File: src/rtl/if_id_buf_pkg.sv
// -----------------------------------------------------------------------------
// if_id_buf_pkg
// Shared definitions for the IF/ID instruction buffer: the bus widths, the
// zero word that idle outputs present, and the {pc, inst} entry type held in
// the buffer.
// -----------------------------------------------------------------------------
package if_id_buf_pkg;

    // Instruction address bus and instruction bus widths.
    localparam int INST_ADDR_W = 32;
    localparam int INST_W      = 32;

    // Value presented on the data outputs when no entry is valid.
    localparam logic [INST_W-1:0] ZERO_WORD = '0;

    // One buffered fetch result.
    typedef struct packed {
        logic [INST_ADDR_W-1:0] pc;
        logic [INST_W-1:0]      inst;
    } entry_t;

endpackage : if_id_buf_pkg

File: src/rtl/if_id_buf.sv
// -----------------------------------------------------------------------------
// if_id_buf
// First-word-fall-through FIFO of {pc, inst} pairs between the fetch stage
// and the decode stage.  A flush (branch/jump redirect) discards every
// buffered entry.
//
// Ports
//   clk          : clock, all state updates on the rising edge
//   rst          : synchronous active-low reset
//   in_valid_i   : fetch presents a valid pc/instruction pair
//   in_pc_i      : pc of the fetched instruction
//   in_inst_i    : fetched instruction word
//   in_ready_o   : buffer can accept an entry this cycle (not full)
//   flush_i      : discard all buffered entries, ignore this cycle's push/pop
//   out_valid_o  : head entry is valid for decode (not empty)
//   out_pc_o     : pc of the head entry, zero when out_valid_o is low
//   out_inst_o   : instruction of the head entry, zero when out_valid_o is low
//   out_ready_i  : decode consumes the head entry this cycle
//   count_o      : current occupancy, 0..DEPTH
// -----------------------------------------------------------------------------
module if_id_buf
    import if_id_buf_pkg::*;
#(
    parameter int DEPTH = 4   // legal values: 2, 4, 8
) (
    input  logic                       clk,
    input  logic                       rst,
    input  logic                       in_valid_i,
    input  logic [INST_ADDR_W-1:0]     in_pc_i,
    input  logic [INST_W-1:0]          in_inst_i,
    output logic                       in_ready_o,
    input  logic                       flush_i,
    output logic                       out_valid_o,
    output logic [INST_ADDR_W-1:0]     out_pc_o,
    output logic [INST_W-1:0]          out_inst_o,
    input  logic                       out_ready_i,
    output logic [$clog2(DEPTH):0]     count_o
);

    localparam int AW = $clog2(DEPTH);

    localparam logic [AW-1:0] PTR_ONE  = AW'(1);
    localparam logic [AW:0]   CNT_ONE  = (AW+1)'(1);
    localparam logic [AW:0]   CNT_FULL = (AW+1)'(DEPTH);

    // Storage and pointers.  DEPTH is a power of two, so pointers wrap
    // modulo DEPTH through plain overflow of their AW bits.
    entry_t          r_mem [DEPTH];
    logic [AW-1:0]   r_head;
    logic [AW-1:0]   r_tail;
    logic [AW:0]     r_count;

    logic            w_in_ready;
    logic            w_out_valid;
    logic            w_push;
    logic            w_pop;
    entry_t          w_head_entry;

    // Ready/valid come from the registered count only, so there is no
    // combinational path from out_ready_i to in_ready_o: a full buffer
    // refuses a push even while decode is popping.
    assign w_in_ready  = (r_count != CNT_FULL);
    assign w_out_valid = (r_count != '0);

    // Popping only when already non-empty means a push into an empty
    // buffer is never bypassed to the output in the same cycle.
    assign w_push = in_valid_i  && w_in_ready  && !flush_i;
    assign w_pop  = w_out_valid && out_ready_i && !flush_i;

    // Pointer and occupancy state.  Reset outranks flush, flush outranks
    // push/pop.
    // NOTE: sequential state is assigned with non-blocking (<=) so every
    // register samples values from before the edge, whatever the block order.
    always_ff @(posedge clk) begin
        if (!rst) begin
            r_head  <= '0;
            r_tail  <= '0;
            r_count <= '0;
        end else if (flush_i) begin
            r_head  <= '0;
            r_tail  <= '0;
            r_count <= '0;
        end else begin
            if (w_push) begin
                r_tail <= r_tail + PTR_ONE;
            end
            if (w_pop) begin
                r_head <= r_head + PTR_ONE;
            end
            // Simultaneous push and pop leaves the count unchanged.
            if (w_push && !w_pop) begin
                r_count <= r_count + CNT_ONE;
            end else if (w_pop && !w_push) begin
                r_count <= r_count - CNT_ONE;
            end
        end
    end

    // NOTE: the storage array has no reset; pointers and count alone decide
    // which entries are live, so stale contents are never observed and the
    // array can map onto plain registers or RAM without a reset network.
    always_ff @(posedge clk) begin
        if (w_push) begin
            r_mem[r_tail] <= '{pc: in_pc_i, inst: in_inst_i};
        end
    end

    // First-word fall-through: the head entry drives the outputs directly.
    assign w_head_entry = r_mem[r_head];

    // NOTE: every output of this always_comb gets a default first, so no
    // path leaves it unassigned and no latch is inferred.
    always_comb begin
        out_pc_o   = ZERO_WORD;
        out_inst_o = ZERO_WORD;
        if (w_out_valid) begin
            out_pc_o   = w_head_entry.pc;
            out_inst_o = w_head_entry.inst;
        end
    end

    assign in_ready_o  = w_in_ready;
    assign out_valid_o = w_out_valid;
    assign count_o     = r_count;

endmodule : if_id_buf

File: config.mk
export PLATFORM = ihp-sg13g2
export DESIGN_NAME = if_id_buf
export DESIGN_NICKNAME = d
export VERILOG_FILES = /design/src/rtl/if_id_buf_pkg.sv /design/src/rtl/if_id_buf.sv
export SDC_FILE = /design/constraint.sdc
export NUM_CORES = 1
export LEC_CHECK = 0
export BUFFER_PORTS_ARGS = -buffer_cell sg13g2_buf_2
export CAP_MARGIN = 20
export CORE_MARGIN = 22
export CORE_UTILIZATION = 43
export DETAILED_ROUTE_END_ITERATION = 10
export PLACE_DENSITY_LB_ADDON = 0.12
export SLEW_MARGIN = 0
export SYNTH_ARGS = -nofsm -noshare
export SYNTH_HDL_FRONTEND = slang
export SYNTH_SLANG_ARGS = --single-unit
File: constraint.sdc
create_clock -name clk -period 1.98 [get_ports clk]
set_clock_uncertainty 0.15 [all_clocks]
set_input_delay 0.297 -clock clk [delete_from_list [all_inputs] [get_ports clk]]
set_output_delay 0.297 -clock clk [all_outputs]
set_load 0.05 [all_outputs]
==> results.json, run 1 <==
{
  "status": "finished, final reports clean",
  "hold_viol": 0,
  "fin_crit_sh_pct": 94.7,
  "setup_tns_ns": 0,
  "fin_nets": 1298,
  "die_w_um": 271,
  "place_area_sq_um": 25100,
  "end_kind": "output port",
  "htree_levels": 3,
  "clockBufferDepth": 3,
  "grt_pass1_vias": 7923,
  "synth_area_per_cell_sq_um": 29.6,
  "netlist_area_sq_um": 22200,
  "gr-total-overflow": 0,
  "worstPathArrival_ns": 1.43,
  "wl_metal3_mm": 18.6,
  "finalInstanceArea_sq_um": 27200,
  "wl_metal4_um": 44,
  "ys_warn_count": 1,
  "rrSetupSlack_ns": 0.40,
  "tap-cell-count": 0,
  "seqCellArea_sq_um": 13000,
  "holdWs_ns": 0.0591,
  "fmax_mhz": 534,
  "worst_pin_slew_ns": 0.336,
  "synth_seq_cells": 265,
  "final_antenna_net_count": 0,
  "slew_headroom_pct": 86.6,
  "total_power_mw": 14.3,
  "vias": 6744,
  "drc": 0,
  "grt_antenna_before_repair": 0,
  "grtUsageTotal_pct": 6.86,
  "dieArea_sq_um": 73700,
  "post_drt_wl_per_cell_um": 30.6,
  "core_area_sq_um": 50600,
  "clkSinkCount": 265,
  "cts_tree": "done",
  "die_h_um": 271,
  "port_buffers": 137,
  "rsz0062_at_grt": "no",
  "finalMaxSlewViolations": 0,
  "antenna_cells": 0,
  "crit_fanout": 6,
  "drt_iter0_drc": 194,
  "synthFlopType": "dfrbpq_1",
  "final_common_cell": "tiehi",
  "multi_input_area_sq_um": 8140,
  "fanout_violations": 0,
  "maxCapViolations": 0,
  "synth_seq_area_share_pct": 58.3,
  "grt_max_degree": 9,
  "insertion_delay_ns": 0.30,
  "p_leak_nw": 1650,
  "root_buffer": "buf_8",
  "n_fill_cell": 2650,
  "path_class": "reg2out",
  "viasPerCell": 5.46,
  "clk_pin_slew_ns": 0.03,
  "drive_above_1_share_pct": 18.7,
  "io_pins": 138,
  "area_delta_synth_final_pct": 22.2,
  "setup_violations": 0,
  "cp-start-kind": "flop",
  "final_cell_mix": "265 x tiehi, 264 x dfrbpq_1, 253 x mux2_1",
  "grt_pass1_wl_mm": 57.8,
  "place_hpwl_mm": 28.2,
  "numCtsBuffers": 43,
  "synth_cell_types": 31,
  "fin_crit_ns": 1.87,
  "rows": 59,
  "firstDrtPassIters": 4,
  "syn-instance-count": 752,
  "power.density_cell_area_nw_per_um2": 526,
  "hold_class": "in2reg",
  "critPathRequiredTime_ns": 1.53,
  "metal2Wirelength_mm": 19.2,
  "gp_congestion": 0.512,
  "ir_drop_mv": 10.9,
  "routed_wl_mm": 37.8,
  "start_util_pct": 43.9
}
[sequential cells by signal (all words and copies together), names as in the netlist, named ones only]
name	count
count_o	3
r_tail	2
r_mem	256
r_head	2
[timing repair]
item	4_1_cts	5_1_grt
endpoints found under the setup margin	0	21
endpoints found under the hold margin	0	0
setup buffers	0	1
hold buffers	0	0
resized for setup	0	2
[cell usage after synthesis, types with 4 or more instances]
| master | count | area, sq um |
|---|---|---|
| buf_8 | 23 | 543 |
| nor2b_1 | 4 | 36.3 |
| buf_2 | 8 | 72.6 |
| nor2_1 | 8 | 58.1 |
| buf_16 | 8 | 363 |
| o21ai_1 | 4 | 36.3 |
| dfrbpq_1 | 265 | 13000 |
| mux2_2 | 4 | 79.8 |
| mux2_1 | 253 | 4590 |
| mux4_1 | 64 | 2440 |
| and2_1 | 66 | 599 |
| buf_1 | 16 | 116 |
[through the flow]
stage | utilization (%) | setup slack (ns) | instances
after floorplan | - | 0.323 | 1016
after global placement | 49.5 | 0.320 | 1183
after detailed placement | 49.5 | 0.313 | 1183
after CTS | 53.6 | 0.00525 | 1234
after global routing | 53.7 | 0.000857 | 1235
final | 53.7 | 0.106 | 1235
[per-layer routing]
metal   global-route usage, %  share of wire, %  up-vias
Metal4                      0              0.12        0
Metal3                   12.2                49       10
Metal5                      0                 0        -
Metal2                   15.6                51     3000
Metal1                      -                 -     3734
[cells by family (layout without fill, tap and decap cells)]
kind of cell	count (synthesis)	in the layout	synth area share [%]
mux	321	321	31.9
other cells	1	265	0.0326
buf+inv	58	277	5.03
simple gates	96	96	4.09
xor+xnor	3	3	0.196
compound gates	8	8	0.351
flops	265	265	58.3
[power by group]
group	internal, mW	switching [mW]	total (mW)
registers	8.10	0.214	8.31
clock network	3.33	1.63	4.96
logic	0.613	0.411	1.02
[critical path, stage by stage, from the launching register on]
cell and delay [ns]:
dfrbpq_1 0.23, buf_1 0.31, mux4_1 0.35, and2_1 0.10
buf_2 0.13
[path summary, 6_finish.rpt]
| path | start | to | cells after the start |
|---|---|---|---|
| hold / removal | in_inst_i[11] | r_mem[1][11] | 2 |
| setup / recovery | flop | out_pc_o[26] | 4 |
| setup reg to reg | count_o[2] | r_mem[0][2] | 6 |
| hold reg to reg | r_mem[1][47] | r_mem[1][47] | 1 |
[area by class of cell]
type | count | area share (%)
sequential | 265 | 47.8
multi-input combinational | 428 | 29.9
clock buffer | 50 | 7.62
timing repair buffer | 224 | 7.54
tie | 265 | 7.07
inverter | 2 | 0.0400
clock inverter | 1 | 0.0200
Note: power is estimated with default switching activity, not from simulation.
==> run 2: changes to the inputs <==
--- a/config.mk
+++ b/config.mk
@@ -7,8 +7,9 @@
 export LEC_CHECK = 0
 export BUFFER_PORTS_ARGS = -buffer_cell sg13g2_buf_2
 export CAP_MARGIN = 20
-export CORE_MARGIN = 22
+export CORE_MARGIN = 24
 export CORE_UTILIZATION = 43
+export CTS_CLUSTER_SIZE = 5
 export DETAILED_ROUTE_END_ITERATION = 10
 export PLACE_DENSITY_LB_ADDON = 0.12
 export SLEW_MARGIN = 0
==> results.json, run 2 (same netlist as run 1, synthesis figures left out) <==
{
  "status": "finished, final reports clean",
  "fanout_violations": 0,
  "dieArea_sq_um": 75900,
  "hold_depth": 2,
  "fin_crit_ns": 1.84,
  "rrSetupSlack_ns": 0.41,
  "fmax_mhz": 543,
  "netSwitchingFraction_pct": 15.8,
  "path_class": "reg2out",
  "place_hpwl_mm": 28.3,
  "fin_nets": 1319,
  "max_stage_delay_ns": 0.30,
  "htree_levels": 3,
  "n_fill_cell": 2569,
  "cts_tree": "done",
  "r2r_cells": 6,
  "insertion_delay_ns": 0.33,
  "r2r-start": "count_o[2]",
  "setup_tns_ns": 0,
  "core_area_sq_um": 50600,
  "rows": 59,
  "grt_antenna_before_repair": 0,
  "gr-total-overflow": 0,
  "final_cell_mix": "265 x tiehi, 263 x dfrbpq_1, 253 x mux2_1",
  "post_drt_wl_per_cell_um": 30.2,
  "firstDrtPassIters": 4,
  "clk_pin_slew_ns": 0.02,
  "pwr-share-comb_pct": 6.6,
  "crit_chain": "buf_1 > mux4_1 > and2_1 > buf_2",
  "final_common_cell": "tiehi",
  "grt_pass1_vias": 7851,
  "rsz0062_at_grt": "no",
  "seq_power_share_pct": 53.3,
  "ir_drop_mv": 6.36,
  "area_delta_synth_final_pct": 25.7,
  "viasPerCell": 5.43,
  "p_leak_nw": 1630,
  "clockPowerShare_pct": 40.1,
  "grt_pass1_wl_mm": 57.0,
  "slew_headroom_pct": 87.2,
  "worst_pin_slew_ns": 0.320,
  "switchingPower_mw": 2.46,
  "antenna_cells": 0,
  "cp-start-kind": "flop",
  "clockBufferDepth": 3,
  "slowest_stage": "buf_1",
  "critPathRequiredTime_ns": 1.53,
  "end_kind": "output port",
  "gp_congestion": 0.515,
  "vias": 6793,
  "grtUsageTotal_pct": 6.48,
  "final_antenna_net_count": 0,
  "io_pins": 138,
  "worstPathArrival_ns": 1.39,
  "root_buffer": "buf_8",
  "hp-start": "in_inst_i[6]",
  "die_w_um": 275,
  "crit_fanout": 6,
  "finalMaxSlewViolations": 0,
  "pre_cts_ws_ns": 0.313,
  "power.density_cell_area_nw_per_um2": 557,
  "fin_crit_sh_pct": 93.0,
  "drt_iter0_drc": 154,
  "setup_violations": 0,
  "fin_ws_ns": 0.139,
  "largest_reg_flops": 256,
  "tap-cell-count": 0,
  "holdPathEnd": "r_mem[1][6]",
  "p_int_mw": 13.1,
  "port_buffers": 137,
  "start_util_pct": 43.9,
  "hold_class": "in2reg",
  "routed_wl_mm": 37.7,
  "clkSinkCount": 265,
  "regMostFlops": "r_mem",
  "grt_max_degree": 9,
  "numCtsBuffers": 62,
  "hold_viol": 0,
  "die_h_um": 275,
  "maxCapViolations": 0,
  "drc": 0,
  "drive_above_1_share_pct": 20.2,
  "rr_endpoint": "r_mem[3][56]"
}
run 2: how the worst max path moves through the flow:
| stage | cells past startpoint | from | end | slack [ns] |
|---|---|---|---|---|
| finish | 4 | flop | out_pc_o[27] | 0.14 |
| CTS | 6 | count_o[0] | out_pc_o[6] | 0.01 |
| detailed placement | 6 | count_o[2] | r_mem[3][56] | 0.31 |
| floorplan | 5 | count_o[2] | out_pc_o[10] | 0.32 |
| global placement | 6 | in_valid_i | r_mem[3][56] | 0.34 |
| global route | 7 | count_o[0] | out_inst_o[24] | 0.02 |
run 2: repair_timing:
action | 4_1_cts | 5_1_grt
hold buffers | 1 | 3
pin swaps | 0 | 1
endpoints found under the setup margin | 8 | 42
setup buffers | 0 | 4
gates resized for setup | 2 | 5
hold endpoints to repair | 1 | 3
run 2: per-stage QoR:
stage | instance area (sq um) | total power [mW] | utilization (%) | hold slack [ns] | cells
after floorplan | 24200 | 9.11 | - | 0.149 | 1016
after CTS | 27900 | 15.7 | 55.0 | 0.00246 | 1244
after detailed placement | 25100 | 9.38 | 49.5 | 0.159 | 1178
after global routing | 28000 | 16.0 | 55.2 | 0.000117 | 1251
final | 28000 | 15.6 | 55.2 | 0.0351 | 1251
after global placement | 25100 | 9.38 | 49.5 | 0.158 | 1178
run 2: power groups by stage:
stage,clock network [mW],registers (mW),logic (mW)
6_report,6.25,8.31,1.02
5_1_grt,6.53,8.36,1.12
4_1_cts,6.31,8.32,1.03
3_5_place_dp,0,8.37,1.01
3_3_place_gp,0,8.37,1.00
2_1_floorplan,0,8.29,0.824
run 2: layer usage:
layer	global-route usage, %	vias up	routed length [um]
Metal3	11.7	6	18500
Metal5	0	-	0
Metal4	0	0	25
Metal2	14.4	3015	19200
Metal1	-	3772	-
run 2: critical path, delay by kind of cell (launching register included):
kind                   cells  cell delay (ns)
flip-flops                 1             0.23
AND/OR/NAND/NOR            1             0.09
buffers and inverters      2             0.44
multiplexers               1             0.30
run 2: final cells by class:
class	instances	area (sq um)	share of cell area (%)
Sequential cell	265	13000	46.4
Tie cell	265	1920	6.88
Timing Repair Buffer	226	2160	7.71
Multi-Input combinational cell	428	8140	29.1
Clock buffer	65	2750	9.84
Inverter	2	10.9	0.0389
